--- config.mk ---
export PLATFORM = asap7
export DESIGN_NAME = hazard_ctrl
export DESIGN_NICKNAME = d
export VERILOG_FILES = /design/src/rtl/hazard_ctrl.sv
export SDC_FILE = /design/constraint.sdc
export NUM_CORES = 1
export LEC_CHECK = 0
export BUFFER_PORTS_ARGS = -buffer_cell BUFx2_ASAP7_75t_R
export CAP_MARGIN = 40
export CORE_AREA = 1 1 20.9 11.2
export CORNER = BC
export DETAILED_ROUTE_END_ITERATION = 10
export DIE_AREA = 0 0 21.9 12.2
export PLACE_DENSITY_LB_ADDON = 0.12
export SLEW_MARGIN = 15
export SYNTH_ARGS = -nofsm -noshare
export SYNTH_HDL_FRONTEND = slang
export SYNTH_SLANG_ARGS = --single-unit
--- constraint.sdc ---
# times in ps, capacitances in fF
create_clock -name clk -period 510 [get_ports clk]
set_clock_uncertainty 15 [all_clocks]
set_input_delay 51 -clock clk [delete_from_list [all_inputs] [get_ports clk]]
set_output_delay 51 -clock clk [all_outputs]
set_load 0.5 [all_outputs]
--- src/rtl/hazard_ctrl.sv ---
// hazard_ctrl: pipeline sequencing for the 5-stage RV32I core.
//
// Drives the write-enable / flush controls of the pipeline registers and
// resolves three hazard classes:
//   - load-use      : ID reads a register a load in EX is still producing;
//                     holds PC and IF/ID and injects LOAD_STALL_CYCLES bubbles.
//   - redirect      : branch/jump resolved taken in EX; squashes IF/ID, ID/EX.
//   - data-mem wait : MEM access not complete; freezes the whole pipe.
// Priority within a cycle: mem_stall > branch_taken > load_use.
//
// Ports:
//   clk, reset            clock, synchronous active-high reset
//   ID_rs1/rs2, ID_uses_* source registers of the ID instruction
//   EX_MemRead, EX_rd     load in EX and its destination
//   branch_taken          taken redirect resolved in EX this cycle
//   mem_req, mem_ready    MEM-stage data access handshake
//   PC_Write .. MEM_WB_Flush  pipeline-register controls (combinational)
//   stall_state           0 RUN, 1 LOAD_STALL, 2 MEM_WAIT
//   mem_timeout           sticky watchdog flag
//   load_stall_cnt, mem_wait_cnt, flush_cnt  saturating event counters

module hazard_ctrl #(
  parameter int unsigned LOAD_STALL_CYCLES = 1,
  parameter int unsigned MEM_TIMEOUT       = 255,
  parameter int unsigned CNT_WIDTH         = 32
) (
  input  logic                 clk,
  input  logic                 reset,
  input  logic [4:0]           ID_rs1,
  input  logic [4:0]           ID_rs2,
  input  logic                 ID_uses_rs1,
  input  logic                 ID_uses_rs2,
  input  logic                 EX_MemRead,
  input  logic [4:0]           EX_rd,
  input  logic                 branch_taken,
  input  logic                 mem_req,
  input  logic                 mem_ready,
  output logic                 PC_Write,
  output logic                 IF_ID_Write,
  output logic                 Instr_Flush,
  output logic                 ID_EX_Write,
  output logic                 ID_EX_Flush,
  output logic                 EX_MEM_Write,
  output logic                 MEM_WB_Flush,
  output logic [1:0]           stall_state,
  output logic                 mem_timeout,
  output logic [CNT_WIDTH-1:0] load_stall_cnt,
  output logic [CNT_WIDTH-1:0] mem_wait_cnt,
  output logic [CNT_WIDTH-1:0] flush_cnt
);

  typedef enum logic [1:0] {
    ST_RUN        = 2'd0,
    ST_LOAD_STALL = 2'd1,
    ST_MEM_WAIT   = 2'd2
  } state_e;

  // +2 keeps the width >= 1 even for a zero timeout.
  localparam int unsigned WD_W = $clog2(MEM_TIMEOUT + 2);
  localparam logic [WD_W-1:0]      WD_MAX  = WD_W'(MEM_TIMEOUT);
  localparam logic [WD_W-1:0]      WD_ONE  = WD_W'(1);
  localparam logic [1:0]           SC_LOAD = 2'(LOAD_STALL_CYCLES - 1);
  localparam logic [CNT_WIDTH-1:0] CNT_ONE = CNT_WIDTH'(1);

  state_e               state_q, state_d;
  state_e               ret_q, ret_d;      // state to resume after MEM_WAIT
  state_e               eff_state;
  logic [1:0]           sc_q, sc_d;        // remaining load-use bubbles
  logic [WD_W-1:0]      wd_q, wd_d;
  logic                 mem_timeout_q, mem_timeout_d;
  logic [CNT_WIDTH-1:0] ls_cnt_q, ls_cnt_d;
  logic [CNT_WIDTH-1:0] mw_cnt_q, mw_cnt_d;
  logic [CNT_WIDTH-1:0] fl_cnt_q, fl_cnt_d;

  logic load_use, mem_stall;
  logic bubble, frozen, redirect;

  assign load_use = EX_MemRead && (EX_rd != 5'd0) &&
                    ((ID_uses_rs1 && (ID_rs1 == EX_rd)) ||
                     (ID_uses_rs2 && (ID_rs2 == EX_rd)));
  assign mem_stall = mem_req && !mem_ready;

  // Once the memory stops stalling, MEM_WAIT behaves exactly like the state
  // it interrupted, so the ready cycle is evaluated against ret_q.
  assign eff_state = (state_q == ST_MEM_WAIT) ? ret_q : state_q;

  always_comb begin
    PC_Write     = 1'b1;
    IF_ID_Write  = 1'b1;
    Instr_Flush  = 1'b0;
    ID_EX_Write  = 1'b1;
    ID_EX_Flush  = 1'b0;
    EX_MEM_Write = 1'b1;
    MEM_WB_Flush = 1'b0;
    state_d      = state_q;
    ret_d        = ret_q;
    sc_d         = sc_q;
    bubble       = 1'b0;
    frozen       = 1'b0;
    redirect     = 1'b0;

    if (mem_stall) begin
      // Full freeze: only MEM/WB moves, and it takes a bubble.
      PC_Write     = 1'b0;
      IF_ID_Write  = 1'b0;
      ID_EX_Write  = 1'b0;
      EX_MEM_Write = 1'b0;
      MEM_WB_Flush = 1'b1;
      frozen       = 1'b1;
      state_d      = ST_MEM_WAIT;
      if (state_q != ST_MEM_WAIT) ret_d = state_q;
    end else if (branch_taken) begin
      // Redirect wins over any pending load-use stall.
      Instr_Flush = 1'b1;
      ID_EX_Flush = 1'b1;
      redirect    = 1'b1;
      sc_d        = 2'd0;
      state_d     = ST_RUN;
    end else if (eff_state == ST_LOAD_STALL) begin
      PC_Write    = 1'b0;
      IF_ID_Write = 1'b0;
      ID_EX_Flush = 1'b1;
      bubble      = 1'b1;
      if (sc_q <= 2'd1) begin
        sc_d    = 2'd0;
        state_d = ST_RUN;
      end else begin
        sc_d    = sc_q - 2'd1;
        state_d = ST_LOAD_STALL;
      end
    end else if (load_use) begin
      // First bubble is issued from RUN; extra ones come from LOAD_STALL.
      PC_Write    = 1'b0;
      IF_ID_Write = 1'b0;
      ID_EX_Flush = 1'b1;
      bubble      = 1'b1;
      if (LOAD_STALL_CYCLES > 1) begin
        sc_d    = SC_LOAD;
        state_d = ST_LOAD_STALL;
      end else begin
        state_d = ST_RUN;
      end
    end else begin
      state_d = ST_RUN;
    end
  end

  // Watchdog counts consecutive freeze cycles and saturates at the limit;
  // the flag stays set until reset even after the access completes.
  always_comb begin
    wd_d          = '0;
    mem_timeout_d = mem_timeout_q;
    if (frozen) begin
      wd_d = (wd_q >= WD_MAX) ? WD_MAX : wd_q + WD_ONE;
      if (wd_d >= WD_MAX) mem_timeout_d = 1'b1;
    end
  end

  always_comb begin
    ls_cnt_d = ls_cnt_q;
    mw_cnt_d = mw_cnt_q;
    fl_cnt_d = fl_cnt_q;
    if (bubble   && (ls_cnt_q != '1)) ls_cnt_d = ls_cnt_q + CNT_ONE;
    if (frozen   && (mw_cnt_q != '1)) mw_cnt_d = mw_cnt_q + CNT_ONE;
    if (redirect && (fl_cnt_q != '1)) fl_cnt_d = fl_cnt_q + CNT_ONE;
  end

  always_ff @(posedge clk) begin
    if (reset) begin
      state_q       <= ST_RUN;
      ret_q         <= ST_RUN;
      sc_q          <= 2'd0;
      wd_q          <= '0;
      mem_timeout_q <= 1'b0;
      ls_cnt_q      <= '0;
      mw_cnt_q      <= '0;
      fl_cnt_q      <= '0;
    end else begin
      state_q       <= state_d;
      ret_q         <= ret_d;
      sc_q          <= sc_d;
      wd_q          <= wd_d;
      mem_timeout_q <= mem_timeout_d;
      ls_cnt_q      <= ls_cnt_d;
      mw_cnt_q      <= mw_cnt_d;
      fl_cnt_q      <= fl_cnt_d;
    end
  end

  assign stall_state    = state_q;
  assign mem_timeout    = mem_timeout_q;
  assign load_stall_cnt = ls_cnt_q;
  assign mem_wait_cnt   = mw_cnt_q;
  assign flush_cnt      = fl_cnt_q;

endmodule

# Word level (Yosys, flattened, before mapping)
# Cells that the tools add are included.
[classes]
add_sub_neg = 5
order_cmp = 3
n_eq_ne = 8
muxes = 23
bitwise = 3
reduce_logical = 17
[ops]
columns = ["operator", "n"]
rows = [
  ["32-bit by 1-bit adder with 32-bit output, second input constant", 3],
  ["32-bit != test, second input constant", 3],
  ["9-bit by 8-bit >= comparator with 1-bit output, second input constant", 2],
  ["1-bit 2-to-1 mux", 15],
  ["2-bit 2-to-1 mux", 7],
  ["5-bit equality test", 2],
  ["9-bit by 1-bit adder with 9-bit output, second input constant", 1],
  ["9-bit 2-to-1 mux", 1],
  ["1-bit logical AND", 8],
  ["2-bit AND reduction", 3],
  ["5-bit nonzero test", 1],
  ["4-bit OR reduction", 1],
  ["1-bit NOT", 3],
  ["2-bit by 1-bit equality test with 1-bit output, second input constant", 1],
  ["2-bit equality test, second input constant", 1],
  ["2-bit by 1-bit less-or-equal comparator with 1-bit output, second input constant", 1],
  ["2-bit != test, second input constant", 1],
  ["2-bit nonzero test", 1],
  ["2-bit OR reduction", 1],
  ["2-bit by 1-bit subtractor with 2-bit output, second input constant", 1],
  ["1-bit logical NOT", 1],
  ["1-bit logical OR", 1],
]
[word_totals]
register_bits = 112
inputBits = 23
output_inout_bits = 106
word_cells = 68

# Longest topological paths before layout
# Gate-level depths: netlist of the first run.
[logic_depth]
ltp_word = 9
mapped_depth = 8
mapped_depth_nobuf = 7

# Worst setup path after synthesis of the first run
# Ideal clock, no wire load.
[synth_timing]
path_kind = "reg2reg"
from = "reg fl_cnt_q[2], in the netlist flush_cnt[2]"
to = "reg fl_cnt_q[31], in the netlist flush_cnt[31]"
setup_ps = 14.0
arrival_time_ps = 228.3
required_time_ps = 481.0
slack_ps = 252.8
stages_incl_launch_ff = 8
path_cell_list = "DFFHQNx1 > OR4x1 > OR3x2 > OR3x1 > BUFx6f > OR4x1 > OR5x1 > AOI21x1"
[synth_via]
elab_chain_len = 2
[synth_rtl]
columns = ["item", "line", "text"]
rows = [
  ["start: declaration", "73", "logic [CNT_WIDTH-1:0] fl_cnt_q, fl_cnt_d;"],
  ["start signal: assignment", "186", "fl_cnt_q <= fl_cnt_d;"],
  ["parallel branches: the longest is 2 deep, another holds 32-bit by 1-bit adder with 32-bit output", "-", ""],
]
# Parallel ways; which one is timed is not known.
# A chain may end at the register's enable or synchronous reset.

# Worst setup path after layout of the first run
[layout_timing]
from = "reg ls_cnt_q[5], in the netlist load_stall_cnt[5]"
to = "reg ls_cnt_q[11], in the netlist load_stall_cnt[11]"
[layout_via]
elab_chain_len = 2
[layout_rtl]
columns = ["item", "line", "text"]
rows = [
  ["start: declaration", "71", "logic [CNT_WIDTH-1:0] ls_cnt_q, ls_cnt_d;"],
  ["start signal: assignment", "184", "ls_cnt_q <= ls_cnt_d;"],
  ["parallel branches: the longest is 2 deep, another holds 32-bit by 1-bit adder with 32-bit output", "-", ""],
]
# Parallel ways; which one is timed is not known.

==> flow_summary_export.csv, run 1 <==
group,metric,value,unit
timing,hold_slack,2.927,ps
timing,worstMarginPinSlew,208.8,ps
global_routing,grt_use_m3,15.00,%
floorplan,initial_core_util,44.38,%
clock_tree,root_buffer,"BUFx4",
detailed_routing,ant_nets,0,
clock_tree,post-cts-setup-buffers,0,
detailed_routing,drc,0,
critical_path,cp-start-kind,"flip-flop",
synth,ys_seq_area_share,36.74,%
floorplan,core,198.5,um^2
critical_path,crit_arrival,359,ps
finish,syn2layout_area_growth,12.51,%
detailed_routing,dr.pass1.iters,3,
critical_path,cp_slowest_cell,"AOI211x1",
global_routing,grt_util_m4,3.301,%
global_routing,grt_pass1_wl,3109,um
clock_tree,clk_pin_slew,23,ps
timing,setup_viol,0,
global_routing,busiest_layer,"M2",
min_path,worstHoldPathType,"in2reg",
synth,synth.area.top_cells,"DFFHQNx1, INVx1, OR3x1",
critical_path,critPathLaunch,"load_stall_cnt[5]$_SDFFE_PP0P_",
synth,syn_area,88.11,um^2
clock_tree,ctsLongestPathBuffers,2,
placed_design,routabilityCongestion,0.5441,
critical_path,critPathBufInv,0,
critical_path,crit_type,"reg2reg",
timing,hold_violations,0,
critical_path,slowest_delay,63,ps
synth,avgSynthCellArea,0.1243,um^2
synth,yosysWarningCount,1,
clock_tree,cts_max_level,3,
global_routing,grt_usage,8.925,%
floorplan,rows,37,
finish,antennaDiodeCount,0,
detailed_routing,routed_via_density,7.584,
critical_path,reg2reg_from,"load_stall_cnt[5]$_SDFFE_PP0P_",
run,cap_viol_max_count,0,
finish,nFillCells,1014,
placed_design,dp_slack,173.4,ps
detailed_routing,via_count,6795,
run_status,run_status,"finished clean",
critical_path,critPathCaptureType,"flip-flop",
timing,max_slew_margin,34.76,%
synth,synth-seq-cells,111,
synth,syn_inst,709,
critical_path,ff2ff_path_depth,6,
floorplan,die_w,21.90,um
min_path,hold_path_startpoint,"mem_ready",
floorplan,fp.dieH,12.20,um
synth,ys_async_sr_fraction,0,%
critical_path,required,539,ps
detailed_routing,totalWireLength,1989,um
finish,drive_gt1_share,33.70,%
pwr,p_leak,61.38,nW
finish,nets,840,
critical_path,cp_top_family,"simple AND/OR/NAND/NOR gates",
timing,fin_ws,179.6,ps
detailed_routing,drt_iter0_markers,137,
global_routing,use_m2,23.28,%
placed_design,place_area,97.25,um^2
critical_path,cp_cell_sequence,"OR5x1 > OR4x1 > NOR3x1 > AOI211x1 > NAND2x1 > OA211x2",
global_routing,grt_overflow_total,0,
global_routing,first_global_vias,6216,
critical_path,r2r_setup_slack,180,ps
finish,final_cell_area,99.13,um^2
pwr,p_per_area,5667,nW/um^2
timing,max_freq,3027,MHz
floorplan,die_area,267.2,um^2
timing,grt_setup_unrepaired,"no",
timing,min_period,330.4,ps
synth,synth_cell_types,34,
clock_tree,cts_tree,"built",
critical_path,cp-endpoint,"load_stall_cnt[11]$_SDFFE_PP0P_",
critical_path,crit_cells,6,
synth,ys.flop_type,"DFFHQNx1",
clock_tree,cts_buffers,9,
critical_path,path_max_fanout,26,
clock_tree,clock_sinks,111,
synth,synth.largest_area_cell,"DFFHQNx1",
clock_tree,cts_resized,0,
timing,finalCritPeriodShare,64.79,%
timing,slew_violations,0,
placed_design,place.detailed.hpwl,1515,um
detailed_routing,wire_per_inst,2.220,um
synth,synth_top_area_share,36.74,%
placed_design,portBuffers,128,
clock_tree,postCtsHoldBufs,0,
clock_tree,clk_latency,53,ps
critical_path,crit-reg2reg-capture,"load_stall_cnt[11]$_SDFFE_PP0P_",
global_routing,grt_max_degree,38,
synth,syn_nets,732,
timing,finalSetupTns,0,ps
floorplan,ioPinCount,129,
pwr,ir_drop,0.002151,V
## where the power goes
| part | switching (W) | internal (W) | leakage [nW] | total, W |
|---|---|---|---|---|
| registers | 0.00000167 | 0.000327 | 18.3 | 0.000329 |
| clock network | 0.000108 | 0.0000865 | 1.49 | 0.000195 |
| logic | 0.0000218 | 0.0000164 | 41.6 | 0.0000383 |
| total | 0.000132 | 0.000430 | 61.4 | 0.000562 |
## synthesized netlist by cell type (11+ instances only)
cell	n
OR4x1	33
AND2x2	22
NOR2x1	24
OA21x2	25
AND4x1	12
NAND2x1	25
XNOR2x2	23
BUFx2	30
OAI21x1	22
OA211x2	11
AND3x1	47
AO21x1	29
OR5x1	22
DFFHQNx1	111
OR3x1	53
OR2x2	26
AOI21x1	20
INVx1	121
## worst min-delay path: stages
cell and delay, ps:
BUFx2 11, OR3x1 13, AOI21x1 7
## layout by cell type (no fill, tap or decap), drive strengths merged, types with 4 or more instances in the layout
| master | instances |
|---|---|
| AND2 | 22 |
| AND3 | 47 |
| AND4 | 12 |
| AND5 | 8 |
| AO21 | 29 |
| AO31 | 8 |
| AOI21 | 20 |
| AOI211 | 7 |
| BUF | 147 |
| DFFHQN | 111 |
| INV | 122 |
| NAND2 | 25 |
| NOR2 | 24 |
| NOR3 | 8 |
| OA21 | 25 |
| OA211 | 11 |
| OA31 | 6 |
| OAI21 | 22 |
| OR2 | 26 |
| OR3 | 54 |
| OR4 | 33 |
| OR5 | 22 |
| XNOR2 | 23 |
| XOR2 | 4 |
## stage by stage
stage / cells / total power, W / util, %
floorplan: 709 / 0.0003712 / -
global placement: 880 / 0.0003803 / 48.99
detailed placement: 880 / 0.0003806 / 48.99
CTS: 896 / 0.0005656 / 49.93
global route: 896 / 0.0005764 / 49.93
finish: 896 / 0.0005617 / 49.93
## flip-flops by register name (all words and copies together) (netlist names)
signal          count
mem_timeout         1
mem_wait_cnt       32
stall_state         2
ret_q               2
flush_cnt          32
load_stall_cnt     32
sc_q                2
wd_q                8
## worst min path at each step
stage                                           to  slack, ps  cells after the start
after floorplan           mem_timeout$_SDFFE_PP0P_         20                      1
after global placement    mem_timeout$_SDFFE_PP0P_         21                      1
after detailed placement  mem_timeout$_SDFFE_PP0P_         22                      1
after CTS                    ret_q[0]$_SDFFE_PP0P_        0.8                      3
after global routing         ret_q[0]$_SDFFE_PP0P_       0.07                      3
final                        ret_q[0]$_SDFFE_PP0P_          3                      3
## final cells by class
type                       instances  area [um^2]  share of cell area (%)
tap                               74        2.158                   2.177
multi-input combinational        442        47.73                   48.15
inverter                         121        5.307                   5.354
timing repair buffer             132        9.681                   9.766
clock inverter                     1      0.07290                 0.07354
sequential                       111        32.37                   32.65
clock buffer                      15        1.808                   1.824
## per-layer routing
| layer | share of wire [%] | wire, um | vias up |
|---|---|---|---|
| M1 | - | - | 2655 |
| M2 | 46 | 905 | 3623 |
| M3 | 41 | 823 | 422 |
| M4 | 9.2 | 183 | 95 |
| M5 | 3.9 | 77 | 0 |
| M6 | 0 | 0 | 0 |
| M7 | 0 | 0 | - |
## cells by family (layout without fill, tap and decap cells)
group	Yosys count	in the layout	share of synthesized area (%)
xor gates and xnor gates	27	27	4.915
DFF	111	111	36.74
AOI/OAI and AO/OA	134	134	18.95
buffers and inverters	156	269	9.085
and+or+nand+nor	281	281	30.32
Note: power is estimated with default switching activity, not from simulation.
==> run 2: changes to the inputs <==
clock period = 300 ps   (was 510 ps; I/O delays follow)
==> run 2 against run 1 <==
First-iteration DRC count up 26%. Highest routed layer unchanged. Maximum frequency grew 20%. Global-route usage is 0.17 points higher. Sequential cell count is the same.
==> flow_summary_export.csv, run 2 (synthesis results as in run 1) <==
group,metric,value,unit
timing,slew_violations,0,
floorplan,rows,37,
timing,max_slew_margin,69.23,%
clock_tree,cts_resized,0,
detailed_routing,m2Wirelength,875,um
timing,finalCritPeriodShare,91.75,%
floorplan,die_area,267.2,um^2
clock_tree,cts_max_level,3,
finish,post-route-util,50.74,%
run,cap_viol_max_count,0,
pwr,ir_drop,0.002837,V
placed_design,dp_slack,21.86,ps
finish,antennaDiodeCount,0,
timing,grt_setup_unrepaired,"no",
floorplan,core,198.5,um^2
detailed_routing,via_count,6939,
critical_path,cp-start-kind,"flip-flop",
global_routing,grt_pass1_wl,3163,um
global_routing,grt_max_degree,32,
timing,fin_ws,24.75,ps
global_routing,grt_overflow_total,0,
detailed_routing,dr.max_layer_used,"M5",
pwr,p_leak,63.58,nW
clock_tree,clk_latency,52,ps
detailed_routing,wire_per_inst,2.168,um
detailed_routing,ant_nets,0,
global_routing,grt_usage,9.094,%
finish,layout_common_cells,"BUFx2, INVx1, DFFHQNx1",
timing,max_freq,3633,MHz
global_routing,first_global_vias,6442,
detailed_routing,routed_via_density,7.600,
detailed_routing,drc,0,
critical_path,ff2ff_path_depth,6,
floorplan,initial_core_util,44.38,%
pwr,finalPower,0.0009711,W
finish,nets,857,
placed_design,portBuffers,128,
detailed_routing,dr.pass1.iters,4,
clock_tree,root_buffer,"BUFx4",
timing,setup_viol,0,
finish,drive_gt1_share,35.04,%
finish,nFillCells,1043,
detailed_routing,m4_wirelength,192,um
detailed_routing,drt_iter0_markers,173,
finish,mostFrequentLayoutCell,"BUFx2",
min_path,whs_path_depth,3,
timing,worstMarginPinSlew,98.46,ps
placed_design,routabilityCongestion,0.5608,
clock_tree,post-cts-setup-buffers,0,
run_status,run_status,"finished clean",
timing,hold_violations,0,
clock_tree,cts_buffers,9,
timing,finalSetupTns,0,ps
clock_tree,ctsLongestPathBuffers,2,
detailed_routing,route.m3.wl,835,um
clock_tree,clock_sinks,111,
clock_tree,postCtsHoldBufs,4,
pwr,p_per_area,9640,nW/um^2
critical_path,path_max_fanout,22,
placed_design,place.detailed.hpwl,1492,um
timing,min_period,275.2,ps
detailed_routing,totalWireLength,1979,um
critical_path,required,329,ps
floorplan,die_w,21.90,um
finish,syn2layout_area_growth,14.33,%
critical_path,crit_type,"reg2reg",
clock_tree,cts_tree,"built",
floorplan,fp.dieH,12.20,um
min_path,worstHoldPathType,"in2reg",
critical_path,critPathCaptureType,"flip-flop",
critical_path,crit_arrival,304,ps
floorplan,ioPinCount,129,
clock_tree,clk_pin_slew,23,ps
==> run 2: cell count changes in the layout (fill, tap and decap cells not counted) <==
cell	before	now
BUFx12	2	1
BUFx2	129	135
BUFx24	0	1
BUFx3	4	16
BUFx4f	3	1
BUFx6f	0	1
==> run 2: area by class of cell <==
type	count	area, um^2	share of cell area [%]
clock inverters	1	0.07290	0.07237
inverters	121	5.307	5.269
repair buffers	149	11.17	11.09
clock buffers	15	1.925	1.911
flip-flops and latches	111	32.37	32.13
multi-input cells	442	47.73	47.39
well taps	74	2.158	2.142
==> run 2: final timing paths <==
path	startpoint	to	slack [ps]
max	load_stall_cnt[19]$_SDFFE_PP0P_	load_stall_cnt[24]$_SDFFE_PP0P_	25
min reg2reg	mem_timeout$_SDFFE_PP0P_	mem_timeout$_SDFFE_PP0P_	22
max reg2reg	load_stall_cnt[19]$_SDFFE_PP0P_	load_stall_cnt[24]$_SDFFE_PP0P_	25
min	mem_req	stall_state[1]$_SDFF_PP0_	4
==> run 2: power by group <==
group          internal, W  switching (W)
Sequential        0.000556     0.00000276
Clock             0.000161       0.000184
Combinational    0.0000297      0.0000375
Total             0.000746       0.000225
==> run 2: through the flow <==
step / cells / area [um^2] / hold slack (ps)
floorplan: 709 / 88.11 / 18.60
global placement: 893 / 98.44 / 21.36
detailed placement: 893 / 98.44 / 21.39
CTS: 913 / 100.7 / 1.814
global route: 913 / 100.7 / 1.421
finish: 913 / 100.7 / 3.905
==> run 2: per-layer routing <==
layer  vias to the layer above  track usage [%]
M1                        2689                -
M2                        3705            23.00
M3                         437            15.51
M4                         108            3.735
M5                           0            2.586
M6                           0                0
M7                           -                0
==> run 2: worst max-delay path: stages (launching register included) <==
cell	delay [ps]
DFFHQNx1	50
OR4x1	41
OR5x1	39
NOR3x1	20
AO211x2	48
OR3x1	26
AND3x1	20
==> run 3: changes to the inputs <==
clock period = 250 ps   (was 300 ps; I/O delays follow)
==> run 3 against run 2 <==
Global-route usage grew 0.21 points. Final cell count grew 9.4%. Register-to-register slack lost 24 ps. Critical path depth is the same. First-iteration DRC count shrank 1.7%. Die area is the same. Maximum frequency grew 11%. Critical endpoint is now mem_wait_cnt[29]$_SDFFE_PP0P_.
==> flow_summary_export.csv, run 3 (synthesis results as in run 1) <==
group,metric,value,unit
finish,nets,943,
critical_path,crit_arrival,277,ps
placed_design,dp.cells,969,
critical_path,crit_type,"reg2reg",
global_routing,grt_usage,9.301,%
clock_tree,cts_buffers,9,
clock_tree,cts_tree,"built",
finish,antennaDiodeCount,0,
global_routing,grt_overflow_total,0,
clock_tree,cts_max_level,3,
finish,mostFrequentLayoutCell,"BUFx2",
min_path,worstHoldPathType,"in2reg",
timing,slew_violations,0,
floorplan,die_area,267.2,um^2
floorplan,die_w,21.90,um
timing,max_slew_margin,71.09,%
placed_design,dp_slack,-1.081,ps
timing,hold_violations,0,
placed_design,portBuffers,128,
timing,grt_setup_unrepaired,"yes",
finish,syn2layout_area_growth,23.71,%
detailed_routing,dr.pass1.iters,6,
clock_tree,clk_latency,51,ps
global_routing,grt_pass1_wl,3237,um
critical_path,required,278,ps
finish,drive_gt1_share,41.84,%
detailed_routing,drc,0,
critical_path,path_max_fanout,5,
placed_design,routabilityCongestion,0.5764,
timing,finalCritPeriodShare,99.61,%
finish,seqCellArea,32.37,um^2
global_routing,first_global_vias,6683,
timing,setup_viol,0,
detailed_routing,totalWireLength,2092,um
pwr,ir_drop,0.004541,V
clock_tree,root_buffer,"BUFx4",
finish,layout_common_cells,"BUFx2, INVx1, DFFHQNx1",
clock_tree,ctsLongestPathBuffers,2,
floorplan,fp.dieH,12.20,um
floorplan,ioPinCount,129,
detailed_routing,via_count,7292,
global_routing,grt_max_degree,34,
timing,min_period,249.0,ps
timing,fin_ws,0.9717,ps
timing,worstMarginPinSlew,92.52,ps
finish,final_cells,999,
critical_path,cp-start-kind,"flip-flop",
clock_tree,clock_sinks,111,
finish,multi_input_area,48.20,um^2
detailed_routing,ant_nets,0,
detailed_routing,wire_per_inst,2.094,um
placed_design,place.detailed.hpwl,1595,um
critical_path,critPathCaptureType,"flip-flop",
floorplan,core,198.5,um^2
run_status,run_status,"finished clean",
timing,max_freq,4016,MHz
pwr,p_per_area,10720,nW/um^2
clock_tree,clk_pin_slew,23,ps
run,cap_viol_max_count,0,
detailed_routing,drt_iter0_markers,170,
finish,nFillCells,1064,
floorplan,rows,37,
pwr,p_leak,77.13,nW
detailed_routing,routed_via_density,7.299,
floorplan,initial_core_util,44.38,%
[run 3: power by group]
group	internal [W]	total (W)	switching [W]
registers	0.000667	0.000669	0.00000238
logic	0.0000418	0.0000900	0.0000481
clock network	0.000189	0.000409	0.000220
total	0.000898	0.00117	0.000270
[run 3: layer usage]
metal  vias up  global-route usage [%]  routed length (um)
M7           -                       0                   0
M5           0                   2.400                  76
M1        2864                       -                   -
M2        3859                   23.48                 918
M4         101                   3.431                 221
M3         468                   16.36                 876
M6           0                       0                   0
[run 3: final timing paths]
| check | startpoint | endpoint | slack (ps) | depth (start not counted) |
|---|---|---|---|---|
| worst max register to register | mem_wait_cnt[21]$_SDFFE_PP0P_ | mem_wait_cnt[29]$_SDFFE_PP0P_ | 1 | 6 |
| worst min-delay path | branch_taken | sc_q[1]$_SDFFE_PP0P_ | 3 | 4 |
| worst max-delay path | mem_wait_cnt[21]$_SDFFE_PP0P_ | mem_wait_cnt[29]$_SDFFE_PP0P_ | 1 | 6 |
| worst min register to register | mem_timeout$_SDFFE_PP0P_ | mem_timeout$_SDFFE_PP0P_ | 22 | 1 |
[run 3: cell type report]
class,instances,area share (%)
multi-input combinational,443,44.22
sequential,111,29.70
timing repair buffer,234,17.43
inverter,121,4.882
tap,74,1.980
clock buffer,15,1.726
clock inverter,1,0.06688
[run 3: worst max-delay path, cell delays in order, from the launching register on]
cell      delay [ps]
DFFHQNx1          48
OR5x1             41
OR4x1             39
OR5x1             35
OR3x1             25
XNOR2x2           22
AND2x2            14
[run 3: metrics by stage]
stage | setup TNS (ps) | hold WS [ps] | power [W] | utilization, % | area, um^2
after detailed placement | -1.081 | 21.99 | 0.0007838 | 53.17 | 105.6
after global routing | -4.959 | 0.4600 | 0.001197 | 54.91 | 109.0
after global placement | 0 | 21.25 | 0.0007833 | 53.17 | 105.6
final | 0 | 3.213 | 0.001168 | 54.91 | 109.0
after floorplan | -15.85 | 13.60 | 0.0007575 | - | 88.25
after CTS | 0 | 0.6031 | 0.001174 | 54.55 | 108.3
[run 3: timing repair]
action | in CTS | in global routing
cloned | 0 | 1
gates resized for setup | 1 | 9
hold endpoints to repair | 9 | 0
setup buffers | 3 | 3
hold buffers | 8 | 0
pin swaps | 1 | 2
setup endpoints to repair | 3 | 18
